--- config.mk ---
export PLATFORM = ihp-sg13g2
export DESIGN_NAME = riscv_load_ext_flat
export DESIGN_NICKNAME = d
export VERILOG_FILES = /design/src/rtl/riscv_load_ext_if.sv /design/src/rtl/riscv_load_ext.sv /design/src/flat_wrapper.sv
export SDC_FILE = /design/constraint.sdc
export NUM_CORES = 1
export LEC_CHECK = 0
export BUFFER_PORTS_ARGS = -buffer_cell sg13g2_buf_2
export CORE_MARGIN = 17
export CORE_UTILIZATION = 35
export CTS_BUF_LIST = sg13g2_buf_4 sg13g2_buf_8 sg13g2_buf_16
export DETAILED_ROUTE_END_ITERATION = 7
export PLACE_DENSITY_LB_ADDON = 0.05
export RECOVER_POWER = 50
export SLEW_MARGIN = 20
export SYNTH_ARGS = -nofsm -noshare
export SYNTH_HDL_FRONTEND = slang
export SYNTH_SLANG_ARGS = --single-unit
--- constraint.sdc ---
create_clock -name clk -period 1.2 [get_ports clk]
set_input_delay 0.06 -clock clk [delete_from_list [all_inputs] [get_ports clk]]
set_output_delay 0.06 -clock clk [all_outputs]
set_load 0.01 [all_outputs]
--- src/rtl/riscv_load_ext_if.sv ---
// Load-extractor bus: request side (memory beat plus load decode) and the
// extended result side, each with its own valid/ready handshake.
interface riscv_load_ext_if #(
    parameter int XLEN      = 64,
    parameter int TAG_WIDTH = 5
);
    localparam int OFF_W = $clog2(XLEN / 8);

    logic                 in_valid;
    logic                 in_ready;
    logic [XLEN-1:0]      in_rdata;
    logic [OFF_W-1:0]     in_offset;
    logic [2:0]           in_funct3;
    logic [TAG_WIDTH-1:0] in_tag;

    logic                 out_valid;
    logic                 out_ready;
    logic [XLEN-1:0]      out_data;
    logic [TAG_WIDTH-1:0] out_tag;
    logic                 out_err;

    // Requester and result consumer
    modport master (
        output in_valid, in_rdata, in_offset, in_funct3, in_tag, out_ready,
        input  in_ready, out_valid, out_data, out_tag, out_err
    );

    // Load extractor
    modport slave (
        input  in_valid, in_rdata, in_offset, in_funct3, in_tag, out_ready,
        output in_ready, out_valid, out_data, out_tag, out_err
    );
endinterface

--- src/rtl/riscv_load_ext.sv ---
// RISC-V load-data extractor/extender. Picks the addressed byte/half/word/
// double out of a memory beat, sign- or zero-extends it per funct3, flags
// illegal or misaligned loads, and registers the result behind a one-entry
// skid buffer so in_ready never depends combinationally on out_ready.
module riscv_load_ext #(
    parameter int XLEN             = 64,
    parameter int TAG_WIDTH        = 5,
    parameter int ALLOW_MISALIGNED = 0
) (
    input  logic            clk,
    input  logic            rst_n,
    riscv_load_ext_if.slave bus
);
    localparam int OFF_W = $clog2(XLEN / 8);

    // Returns {err, data}; data is forced to zero whenever err is set.
    function automatic logic [XLEN:0] f_extract(
        input logic [XLEN-1:0]  rdata,
        input logic [OFF_W-1:0] off,
        input logic [2:0]       f3
    );
        logic [XLEN-1:0]  shifted;
        logic [XLEN-1:0]  upper;
        logic [7:0]       nbits;
        logic [OFF_W-1:0] amask;
        logic             sbit;
        logic             illegal;
        logic             misal;
        shifted = rdata >> {off, 3'b000};
        nbits   = 8'd8 << f3[1:0];
        // A shift by the full width leaves no upper bits for word/double.
        upper   = {XLEN{1'b1}} << nbits;
        case (f3[1:0])
            2'd0:    sbit = shifted[7];
            2'd1:    sbit = shifted[15];
            2'd2:    sbit = shifted[31];
            default: sbit = shifted[XLEN-1];
        endcase
        amask   = OFF_W'((4'd1 << f3[1:0]) - 4'd1);
        illegal = (f3 == 3'b111) ||
                  ((XLEN == 32) && ((f3 == 3'b011) || (f3 == 3'b110)));
        misal   = (ALLOW_MISALIGNED == 0) && (|(off & amask));
        if (illegal || misal) begin
            return {1'b1, {XLEN{1'b0}}};
        end
        return {1'b0, (shifted & ~upper) | ((sbit && !f3[2]) ? upper : {XLEN{1'b0}})};
    endfunction

    logic                 r_out_valid;
    logic [XLEN-1:0]      r_out_data;
    logic [TAG_WIDTH-1:0] r_out_tag;
    logic                 r_out_err;

    logic                 r_skid_valid;
    logic [XLEN-1:0]      r_skid_data;
    logic [TAG_WIDTH-1:0] r_skid_tag;
    logic                 r_skid_err;

    logic [XLEN:0]        w_result;
    logic                 w_in_fire;
    logic                 w_out_load;

    assign w_result   = f_extract(bus.in_rdata, bus.in_offset, bus.in_funct3);
    assign w_in_fire  = bus.in_valid && !r_skid_valid;
    assign w_out_load = !r_out_valid || bus.out_ready;

    // Output register: refill from skid first, else from the live input.
    always_ff @(posedge clk or negedge rst_n) begin
        if (!rst_n) begin
            r_out_valid <= 1'b0;
            r_out_data  <= '0;
            r_out_tag   <= '0;
            r_out_err   <= 1'b0;
        end else if (w_out_load) begin
            if (r_skid_valid) begin
                r_out_valid <= 1'b1;
                r_out_data  <= r_skid_data;
                r_out_tag   <= r_skid_tag;
                r_out_err   <= r_skid_err;
            end else if (w_in_fire) begin
                r_out_valid <= 1'b1;
                r_out_data  <= w_result[XLEN-1:0];
                r_out_tag   <= bus.in_tag;
                r_out_err   <= w_result[XLEN];
            end else begin
                r_out_valid <= 1'b0;
            end
        end
    end

    // Skid occupancy: set when a request arrives into a stalled full output,
    // cleared when the output register takes the entry over.
    always_ff @(posedge clk or negedge rst_n) begin
        if (!rst_n) begin
            r_skid_valid <= 1'b0;
        end else if (w_out_load) begin
            r_skid_valid <= 1'b0;
        end else if (w_in_fire) begin
            r_skid_valid <= 1'b1;
        end
    end

    // Skid payload: only meaningful while r_skid_valid, so it needs no reset.
    always_ff @(posedge clk) begin
        if (!w_out_load && w_in_fire) begin
            r_skid_data <= w_result[XLEN-1:0];
            r_skid_tag  <= bus.in_tag;
            r_skid_err  <= w_result[XLEN];
        end
    end

    assign bus.in_ready  = !r_skid_valid;
    assign bus.out_valid = r_out_valid;
    assign bus.out_data  = r_out_data;
    assign bus.out_tag   = r_out_tag;
    assign bus.out_err   = r_out_err;
endmodule
--- src/flat_wrapper.sv ---
// flat-port wrapper written by rule: the top's interface ports become plain ports
module riscv_load_ext_flat 
#(
    parameter int XLEN             = 64,
    parameter int TAG_WIDTH        = 5,
    parameter int ALLOW_MISALIGNED = 0
)
  (clk, rst_n, bus_in_valid, bus_in_rdata, bus_in_offset, bus_in_funct3, bus_in_tag, bus_out_ready, bus_in_ready, bus_out_valid, bus_out_data, bus_out_tag, bus_out_err);
  riscv_load_ext_if #(.XLEN(XLEN), .TAG_WIDTH(TAG_WIDTH)) bus_i ();
  input  logic clk;
  input  logic rst_n;
  input wire logic [$bits(bus_i.in_valid)-1:0] bus_in_valid;
  input wire logic [$bits(bus_i.in_rdata)-1:0] bus_in_rdata;
  input wire logic [$bits(bus_i.in_offset)-1:0] bus_in_offset;
  input wire logic [$bits(bus_i.in_funct3)-1:0] bus_in_funct3;
  input wire logic [$bits(bus_i.in_tag)-1:0] bus_in_tag;
  input wire logic [$bits(bus_i.out_ready)-1:0] bus_out_ready;
  output wire logic [$bits(bus_i.in_ready)-1:0] bus_in_ready;
  output wire logic [$bits(bus_i.out_valid)-1:0] bus_out_valid;
  output wire logic [$bits(bus_i.out_data)-1:0] bus_out_data;
  output wire logic [$bits(bus_i.out_tag)-1:0] bus_out_tag;
  output wire logic [$bits(bus_i.out_err)-1:0] bus_out_err;
  assign bus_i.in_valid = bus_in_valid;
  assign bus_i.in_rdata = bus_in_rdata;
  assign bus_i.in_offset = bus_in_offset;
  assign bus_i.in_funct3 = bus_in_funct3;
  assign bus_i.in_tag = bus_in_tag;
  assign bus_i.out_ready = bus_out_ready;
  assign bus_in_ready = bus_i.in_ready;
  assign bus_out_valid = bus_i.out_valid;
  assign bus_out_data = bus_i.out_data;
  assign bus_out_tag = bus_i.out_tag;
  assign bus_out_err = bus_i.out_err;
  riscv_load_ext #(.XLEN(XLEN), .TAG_WIDTH(TAG_WIDTH), .ALLOW_MISALIGNED(ALLOW_MISALIGNED)) u_core (.clk(clk), .rst_n(rst_n), .bus(bus_i));
endmodule
==> reports/metrics.cfg, run 1 <==
[critical_path]
critPathRequiredTime_ps = 1440
cp_common_cell = buf_4
crit_path_cell_trace = nor2b_2 > nand3_1 > buf_4 > buf_8 > buf_4 > buf_4 > buf_1 > a22oi_1
end_kind = flip-flop
worstPathMaxFanout = 8
startpoint_type = flip-flop
slowest_stage = dfrbpq_1
cp.arrival_ps = 1350
critPathBufInv = 5
critPathMaxStageDelay_ps = 180
cp_top_family = buffers and inverters
crit_type = reg -> reg

[global_routing]
grt_pass1_vias = 8345
antenna_found_initial = 0
overflow = 0
grt_use_total = 0.0979
grt_max_degree = 17
grt_pass1_wl_mm = 63.0

[sta]
setup_slack_ps = 90.0
holdWs_ps = 20.0
hold_viol = 0
relSlewSlack = 0.898
slew_viol_final = 0
tightest_slew_ps = 255
drv_fanout = 1
rsz0062_at_grt = yes
post-route-period-util = 0.925
max_freq_ghz = 0.901
setup-violations-final = 0
layout_min_cycle_time_ps = 1110
skew_ps = 7.79

[floorplan]
rows = 53
die_width_um = 240
taps = 0
initial_core_util = 0.360
die_area_um2 = 57500
io_pins = 151
core_um2 = 41200
die-height_um = 240

[finish]
final_cell_mix = 202 x buf_1, 141 x dfrbpq_1, 127 x buf_2
final_nets = 1398
antenna_cells = 0
fin_util = 0.490
seq_area_um2 = 6960
final_common_cell = buf_1
area_growth_pct = 35.9
layout-drive-gt1-share = 0.181
multi_input_area_um2 = 6640
fillers = 2520

[place]
pre_cts_ws_ps = -233
finalWeightedCongestion = 0.532
dp_hpwl_mm = 34.5
io_buffers = 150

[detailed_routing]
avgViaCountPerCell = 5.98
final_antenna_net_count = 0
drc = 0
metal2_length_mm = 22.4
wl_metal4_mm = 1.17
first_iter_violations = 427
wl_per_cell_um = 31.9
firstDrtPassIters = 4
wl_metal3_mm = 18.8
wirelength_mm = 42.4
via_count = 7963

[logic_synthesis]
ys_ff_latch = 142
synth_cells = 892
seq_area_frac_synth = 0.469
synth_area_um2 = 14800
synth_warnings = 1
post_synth.cell_area_avg_um2 = 16.6
synth.distinct_cells = 26

[clock_tree]
clkSinkCount = 142
numCtsBuffers = 49
cts_tree = built
htree_levels = 5
clockBufferDepth = 3
clkLatencyLatePin_ps = 380
cts-root-buf = buf_8
path_clk_slew_ps = 30

[run_status]
status = complete, but fails checks
violations = fanout limit

[flow_run]
max_cap_viol_count = 0

[worst_hold_path]
hp-class = in -> reg

[power]
power.density_nw_per_um2 = 803
ir_worst_vdd_mv = 12.6
power_uw = 16200
leakagePower_uw = 1.43

[through the flow]
stage	cell area (µm²)	instances	TNS, ps
floorplan	15300	961	-2380
global placement	18400	1251	-16150
detailed placement	18400	1251	-18250
CTS	20200	1329	0
global route	20200	1331	-9.70
finish	20200	1331	0
[synth_stat cells]
master	count	area (µm²)
nor4_2	1	21.8
nand2b_1	18	163
tiehi	1	7.26
nor2_1	34	247
a22oi_1	56	608
inv_1	70	381
and3_1	8	102
dfrbpq_1	142	6960
nor2b_1	12	109
a21oi_1	56	508
nand4_1	4	43.5
and4_1	1	14.5
mux2_1	63	1140
o21ai_1	97	880
a21o_1	8	102
nand2_1	75	544
buf_8	4	94.3
mux4_1	16	610
nand3_1	6	54.4
buf_2	24	218
or2_1	20	181
and2_1	6	54.4
a221oi_1	57	827
nor3_1	46	417
buf_4	7	102
buf_1	60	435
[area by class of cell]
| cell class | instances | area share |
|---|---|---|
| tie | 70 | 0.0252 |
| multi-input combinational | 584 | 0.330 |
| clock buffer | 49 | 0.0746 |
| inverter | 70 | 0.0190 |
| timing repair buffer | 402 | 0.202 |
| clock inverter | 14 | 0.00378 |
| sequential | 142 | 0.345 |
[power breakdown]
group / internal (µW) / switching (µW)
Sequential: 7610 / 321
Clock: 3990 / 1800
Combinational: 1150 / 1310
[state kept, by name, summed over array words and instances, names as in the netlist]
name	flops
u_core.r_skid_valid	1
u_core.r_skid_tag	5
u_core.r_skid_err	1
u_core.bus.out_err	1
u_core.bus.out_valid	1
u_core.bus.out_data	64
u_core.r_skid_data	64
u_core.bus.out_tag	5
[metal layers]
layer   vias to the layer above  track usage  share of wire
Metal2                     3680        0.241           0.53
Metal3                      154        0.158           0.44
Metal4                        0      0.00136          0.027
Metal5                        -            0              0
Metal1                     4129            -              -
[logic make-up after synthesis]
group	after synthesis	share of synthesized area
multiplexers	79	0.118
other	1	0.000490
AO/OA/AOI/OAI	274	0.197
buffers and inverters	165	0.0830
AND/OR/NAND/NOR	231	0.132
flip-flops	142	0.469
[path summary, 6_finish.rpt]
kind | cells after the start | to | slack [ps] | startpoint
hold / removal | 4 | u_core.bus.out_data[47]$_DFFE_PN0P_ | 20 | bus_in_rdata[47]
min in group asynchronous | 2 | u_core.bus.out_data[27]$_DFFE_PN0P_ | 420 | rst_n
hold reg to reg | 2 | u_core.r_skid_data[0]$_DFFE_PP_ | 280 | u_core.r_skid_data[0]$_DFFE_PP_
max in group asynchronous | 4 | u_core.bus.out_data[39]$_DFFE_PN0P_ | 190 | rst_n
setup / recovery | 8 | u_core.r_skid_data[58]$_DFFE_PP_ | 90 | u_core.bus.out_valid$_DFFE_PN0P_
setup reg to reg | 8 | u_core.r_skid_data[58]$_DFFE_PP_ | 90 | u_core.bus.out_valid$_DFFE_PN0P_
[worst register-to-register path, stage delays in order, from the launching register on]
cell and delay [ps]:
dfrbpq_1 180, nor2b_2 140, nand3_1 90, buf_4 100, buf_8 90, buf_4 100
buf_4 100, buf_1 90, a22oi_1 100
[what timing repair did]
action	in CTS	in global routing
pin swaps	1	2
gates resized for setup	5	9
endpoints found under the hold margin	26	1
endpoints found under the setup margin	8	49
setup buffers	1	1
hold buffers	14	1
No activity file was read; power rests on OpenSTA's default activity.
==> run 2: changes to the inputs <==
- CTS_BUF_LIST: sg13g2_buf_4 sg13g2_buf_8 sg13g2_buf_16 -> sg13g2_buf_16
==> run 2 against run 1 <==
Effect of this change: the flow still finishes with violations (fanout limit); via count shrank 0.80%; global-route usage barely moved; combinational power about the same; power increased by 14%; maximum frequency is 1.3% lower; wire length fell by 0.26%; flip-flop and latch count stayed put; first-iteration DRC count increased by 4.9%; critical endpoint is now u_core.bus.out_data[10]$_DFFE_PN0P_; largest cell class unchanged; highest routed layer unchanged.
==> reports/metrics.cfg, run 2 (synthesis results as in run 1) <==
[run_status]
status = complete, but fails checks
violations = fanout limit

[critical_path]
critPathMaxStageDelay_ps = 260  ; +80 ps
regToRegSetupSlack_ps = 90  ; about the same
cp.arrival_ps = 1290  ; -60 ps
cp_common_cell = buf_1
crit_path_cell_trace = buf_2 > mux2_1 > mux4_1 > and2_1 > buf_1 > buf_1 > a21oi_1 > o21ai_1
critPathBufInv = 3  ; -2
end_kind = flip-flop
critPathRequiredTime_ps = 1370  ; -70 ps
startpoint_type = input pin
cp_top_family = multiplexers
worstPathMaxFanout = 8  ; unchanged
crit_type = in -> reg
slowest_stage = mux4_1

[sta]
holdWs_ps = 23.4  ; +3.38 ps
setup_slack_ps = 75.9  ; -14.1 ps
relSlewSlack = 0.899  ; about the same
hold_viol = 0  ; unchanged
post-route-period-util = 0.937  ; +0.0117
slew_viol_final = 0  ; unchanged
layout_min_cycle_time_ps = 1120  ; +14.1 ps
setup-violations-final = 0  ; unchanged
skew_ps = 9.65  ; +1.86 ps
rsz0062_at_grt = yes
tightest_slew_ps = 254  ; -0.472 ps
max_freq_ghz = 0.890  ; -1.3%
drv_fanout = 1  ; unchanged

[finish]
final_common_cell = buf_1
layout-drive-gt1-share = 0.181  ; +0.000339
antenna_cells = 0  ; unchanged
area_growth_pct = 39.8
final_nets = 1390  ; -0.57%
fillers = 2469  ; -2.0%
final_cell_mix = 203 x buf_1, 141 x dfrbpq_1, 128 x buf_2

[floorplan]
initial_core_util = 0.360  ; unchanged
core_um2 = 41200  ; unchanged
die_width_um = 240  ; unchanged
taps = 0  ; unchanged
die_area_um2 = 57500  ; unchanged
rows = 53  ; unchanged
die-height_um = 240  ; unchanged
io_pins = 151  ; unchanged

[clock_tree]
clkSinkCount = 142  ; unchanged
cts_tree = built
cts-root-buf = buf_16
clockBufferDepth = 3  ; unchanged
htree_levels = 5  ; unchanged
clkLatencyLatePin_ps = 290  ; -90 ps
path_clk_slew_ps = 20  ; about the same
numCtsBuffers = 49  ; unchanged

[place]
dp_hpwl_mm = 34.5  ; unchanged
io_buffers = 150  ; unchanged
pre_cts_ws_ps = -233  ; unchanged
finalWeightedCongestion = 0.532  ; unchanged

[detailed_routing]
drc = 0  ; unchanged
avgViaCountPerCell = 5.97  ; -0.20%
wl_per_cell_um = 32.0  ; +0.34%
wl_metal4_mm = 1.23  ; +5.7%
wl_metal3_mm = 18.8  ; about the same
final_antenna_net_count = 0  ; unchanged
via_count = 7899  ; -0.80%
metal2_length_mm = 22.3  ; -0.78%
first_iter_violations = 448  ; +4.9%
wirelength_mm = 42.3  ; -0.26%
firstDrtPassIters = 4  ; unchanged

[global_routing]
antenna_found_initial = 0  ; unchanged
grt_max_degree = 17  ; unchanged
grt_use_total = 0.0976  ; -0.000267
overflow = 0  ; unchanged
grt_pass1_vias = 8308  ; -0.44%
grt_pass1_wl_mm = 62.8  ; -0.31%

[power]
ir_worst_vdd_mv = 12.6  ; -0.15%
power.density_nw_per_um2 = 890  ; +11%
leakagePower_uw = 1.42  ; -1.2%
power_uw = 18400  ; +14%

[flow_run]
max_cap_viol_count = 0  ; unchanged

[worst_hold_path]
hp-class = in -> reg

## run 2: stage by stage
stage	TNS, ps	utilization	instance area [µm²]	instances
finish	0	0.504	20700	1323
global route	-0.738	0.504	20700	1323
CTS	0	0.506	20800	1322
detailed placement	-18250	0.447	18400	1251
global placement	-16150	0.447	18400	1251
floorplan	-2380	-	15300	961
## run 2: repair_timing
| action | in CTS | in global routing |
|---|---|---|
| setup endpoints to repair | 14 | 69 |
| pin swaps | 1 | 3 |
| setup buffers | 1 | 1 |
| endpoints found under the hold margin | 11 | 0 |
| resized for setup | 3 | 12 |
| hold buffers | 7 | 0 |
## run 2: area by class of cell
| cell class | count | area (µm²) | share of cell area |
|---|---|---|---|
| flip-flops and latches | 142 | 6960 | 0.336 |
| inverters | 70 | 383 | 0.0185 |
| multi-input cells | 584 | 6640 | 0.321 |
| tie cells | 70 | 508 | 0.0245 |
| repair buffers | 394 | 3930 | 0.190 |
| clock buffers | 49 | 2220 | 0.107 |
| clock inverters | 14 | 76.2 | 0.00368 |
## run 2: path summary, 6_finish.rpt
check                                                 start  depth (start not counted)                                   to
min reg2reg                 u_core.r_skid_data[2]$_DFFE_PP_                          2      u_core.r_skid_data[2]$_DFFE_PP_
min in group asynchronous                             rst_n                          1  u_core.bus.out_data[27]$_DFFE_PN0P_
max                                        bus_in_offset[1]                          8  u_core.bus.out_data[10]$_DFFE_PN0P_
max in group asynchronous                             rst_n                          3  u_core.bus.out_data[39]$_DFFE_PN0P_
min                                        bus_in_rdata[60]                          3  u_core.bus.out_data[60]$_DFFE_PN0P_
max reg2reg                u_core.bus.out_valid$_DFFE_PN0P_                          8     u_core.r_skid_data[63]$_DFFE_PP_
## run 2: per-layer routing
metal / part of all wire / track usage / vias up
Metal1: - / - / 4110
Metal2: 0.53 / 0.240 / 3640
Metal3: 0.44 / 0.158 / 149
Metal4: 0.029 / 0.00129 / 0
Metal5: 0 / 0 / -
## run 2: report_power, final
| group | internal [µW] | switching [µW] |
|---|---|---|
| Combinational | 1130 | 1310 |
| Sequential | 7620 | 323 |
| Clock | 5940 | 2120 |
## run 2: worst register-to-register path, stage by stage (launching register included)
cell and delay [ps]:
dfrbpq_1 170, nor2b_2 130, nand3_1 100, buf_4 100, buf_8 90, buf_2 90, buf_1 100, a221oi_1 100
a22oi_1 90
==> run 3: changes to the inputs <==
- ABC_AREA: not set -> 1
- CTS_CLUSTER_SIZE: not set -> 4
- SETUP_SLACK_MARGIN: not set -> 0.5
==> run 3 against run 2 <==
Effect of this change: the run still ends with fanout limit unresolved; first-iteration DRC count increased by 2.7%; clock power increased by 0.7%; critical path type unchanged; critical path depth increased by 10; sequential power increased by 4.0%; via count increased by 24%.
==> reports/metrics.cfg, run 3 <==
[critical_path]
worstPathMaxFanout = 8  ; unchanged
cp.arrival_ps = 1380  ; +90 ps
slowest_stage = o21ai_1
cp_common_cell = nand2_2
end_kind = flip-flop
rr_worst_depth = 11  ; +3
r2r_start = u_core.bus.out_valid$_DFFE_PN0P_
critPathMaxStageDelay_ps = 160  ; -100 ps
rr_endpoint = u_core.r_skid_valid$_DFFE_PN0P_
startpoint_type = input pin
crit_type = in -> reg
critPathRequiredTime_ps = 1380  ; about the same
crit_path_cell_trace = buf_16 > inv_16 > buf_2 > buf_2 > buf_8 > buf_16 > buf_8 > o21ai_1 > buf_1 > buf_1 > nor2_1 > a21o_1 > o21ai_1 > nand2_2 > nand2_2 > nand2_2 > nand2_2 > nand2_2
regToRegSetupSlack_ps = 130  ; +40 ps

[sta]
skew_ps = 13.5  ; +3.88 ps
setup-tns-final_ps = 0  ; unchanged
layout_min_cycle_time_ps = 1200  ; +71.7 ps
max_freq_ghz = 0.836  ; -6.0%
hold_viol = 0  ; unchanged
tightest_slew_ps = 329  ; +75.0 ps
setup-violations-final = 0  ; unchanged
rsz0062_at_grt = yes
post-route-period-util = 0.996  ; +0.0597
relSlewSlack = 0.869  ; -0.0299
drv_fanout = 1  ; unchanged
slew_viol_final = 0  ; unchanged

[detailed_routing]
drc = 0  ; unchanged
wirelength_mm = 46.6  ; +10%
via_count = 9763  ; +24%
first_iter_violations = 460  ; +2.7%
firstDrtPassIters = 5  ; +1
final_antenna_net_count = 0  ; unchanged
wl_per_cell_um = 25.0  ; -22%
avgViaCountPerCell = 5.23  ; -12%

[clock_tree]
numCtsBuffers = 49  ; unchanged
path_clk_slew_ps = 20  ; about the same
htree_levels = 5  ; unchanged
clkLatencyLatePin_ps = 290  ; about the same
clockBufferDepth = 3  ; unchanged
clkSinkCount = 142  ; unchanged
cts-root-buf = buf_16
cts_tree = built

[global_routing]
overflow = 0  ; unchanged
antenna_found_initial = 0  ; unchanged
grt_use_total = 0.0917  ; -0.00587
grt_pass1_vias = 10300  ; +24%
grt_pass1_wl_mm = 69.5  ; +11%
grt_max_degree = 17  ; unchanged

[floorplan]
die_area_um2 = 65500  ; +14%
die-height_um = 256  ; +6.7%
core_um2 = 48500  ; +18%
die_width_um = 256  ; +6.7%
rows = 58  ; +9.4%
taps = 0  ; unchanged
io_pins = 151  ; unchanged
initial_core_util = 0.355  ; -0.00510

[logic_synthesis]
synth_area_leaders = dfrbpq_1 40%, nand2_2 11%, nand2_1 11%
synth_top_area_frac = 0.404  ; -0.0655
ys.flop_type = dfrbpq_1
ys_top_cells_by_count = 258 x nand2_1, 178 x a21oi_1, 177 x nand2_2, 142 x dfrbpq_1
synth_cells = 1261  ; +41%
post_synth.cell_area_avg_um2 = 13.7  ; -18%
synth_warnings = 1  ; unchanged
synth_top_cell_by_area = dfrbpq_1
synth.distinct_cells = 29  ; +12%
synth_most_common_cell = nand2_1
seq_area_frac_synth = 0.404  ; -0.0655
synth_area_um2 = 17200  ; +16%
ys_ff_latch = 142  ; unchanged

[power]
ir_worst_vdd_mv = 28.8  ; +130%
leakagePower_uw = 1.60  ; +13%
power.density_nw_per_um2 = 754  ; -15%
power_uw = 20500  ; +11%

[finish]
final_nets = 1934  ; +39%
final_common_cell = buf_1
antenna_cells = 0  ; unchanged
final_cell_mix = 295 x buf_1, 285 x nand2_2, 150 x nand2_1
area_growth_pct = 58.0
layout-drive-gt1-share = 0.406  ; +0.225
fillers = 2704  ; +9.5%

[place]
dp_hpwl_mm = 35.1  ; +1.8%
finalWeightedCongestion = 0.563  ; +5.9%
io_buffers = 150  ; unchanged

[flow_run]
max_cap_viol_count = 0  ; unchanged

[run_status]
violations = fanout limit
status = complete, but fails checks

[worst_hold_path]
hp-class = in -> async

## run 3: changes by cell type after synthesis, moves of 32 or more
| cell | previous run | this run |
|---|---|---|
| nor2_1 | 34 | 90 |
| mux2_1 | 63 | 9 |
| nor3_1 | 46 | 14 |
| nand2_2 | 0 | 177 |
| a221oi_1 | 57 | 1 |
| nand2_1 | 75 | 258 |
| a21oi_1 | 56 | 178 |
| nand3_1 | 6 | 54 |
| a22oi_1 | 56 | 1 |
## run 3: worst max-delay path, delay by kind of cell
kind	cells	cell delay (ps)
buffers and inverters	9	660
AO/OA/AOI/OAI	3	390
AND/OR/NAND/NOR	6	270
## run 3: area by class of cell
class	count	area [µm²]	area share
Multi-Input combinational cell	924	9280	0.341
Timing Repair Buffer	573	7540	0.277
Sequential cell	142	6980	0.256
Clock buffer	49	2220	0.0817
Inverter	95	621	0.0228
Tie cell	70	508	0.0187
Clock inverter	14	76.2	0.00280
## run 3: how the worst max path moves through the flow
stage                                startpoint                                   to  slack (ps)  cells past startpoint
2_1_floorplan                  bus_in_offset[1]  u_core.bus.out_data[49]$_DFFE_PN0P_          30                     16
3_3_place_gp                   bus_in_offset[0]  u_core.bus.out_data[28]$_DFFE_PN0P_        -400                     14
3_5_place_dp                   bus_in_offset[0]   u_core.bus.out_data[1]$_DFFE_PN0P_        -450                     13
4_1_cts        u_core.bus.out_valid$_DFFE_PN0P_      u_core.r_skid_data[6]$_DFFE_PP_         140                      9
5_1_grt                        bus_in_offset[0]  u_core.bus.out_data[39]$_DFFE_PN0P_         -40                     20
6_report                       bus_in_offset[0]  u_core.bus.out_data[10]$_DFFE_PN0P_           4                     18
## run 3: cells by family after synthesis
logic type	Yosys count	share of synthesized area
AOI/OAI and AO/OA	275	0.146
buffers and inverters	194	0.119
other	1	0.000421
muxes	9	0.00948
DFF	142	0.404
and+or+nand+nor	640	0.321
## run 3: per-layer routing
layer	vias up	part of all wire	global-route usage	wire (µm)
Metal1	5268	-	-	-
Metal2	4382	0.51	0.207	23800
Metal3	111	0.47	0.162	21900
Metal4	2	0.018	0.00106	853
Metal5	-	0.000043	0	2
## run 3: stage by stage
stage | hold slack (ps) | cells | cell area [µm²] | utilization | setup slack (ps)
final | 218 | 1867 | 27200 | 0.561 | 4.24
after global placement | 264 | 1666 | 20600 | 0.424 | -401
after global routing | 196 | 1867 | 27200 | 0.561 | -38.9
after CTS | 81.6 | 1811 | 25500 | 0.525 | 144
after floorplan | 157 | 1330 | 18200 | - | 25.7
after detailed placement | 265 | 1669 | 20600 | 0.425 | -454
## run 3: where the power goes
group	total [µW]	switching, µW	internal [µW]
Clock	8120	2170	5940
Combinational	4130	2040	2090
Sequential	8270	397	7870
## run 3: what timing repair did
item | 4_1_cts | 5_1_grt
hold buffers | 7 | 0
pin swaps | 51 | 71
gates resized for setup | 263 | 197
endpoints found under the hold margin | 8 | 0
cloned | 0 | 0
setup buffers | 72 | 56
endpoints found under the setup margin | 174 | 180
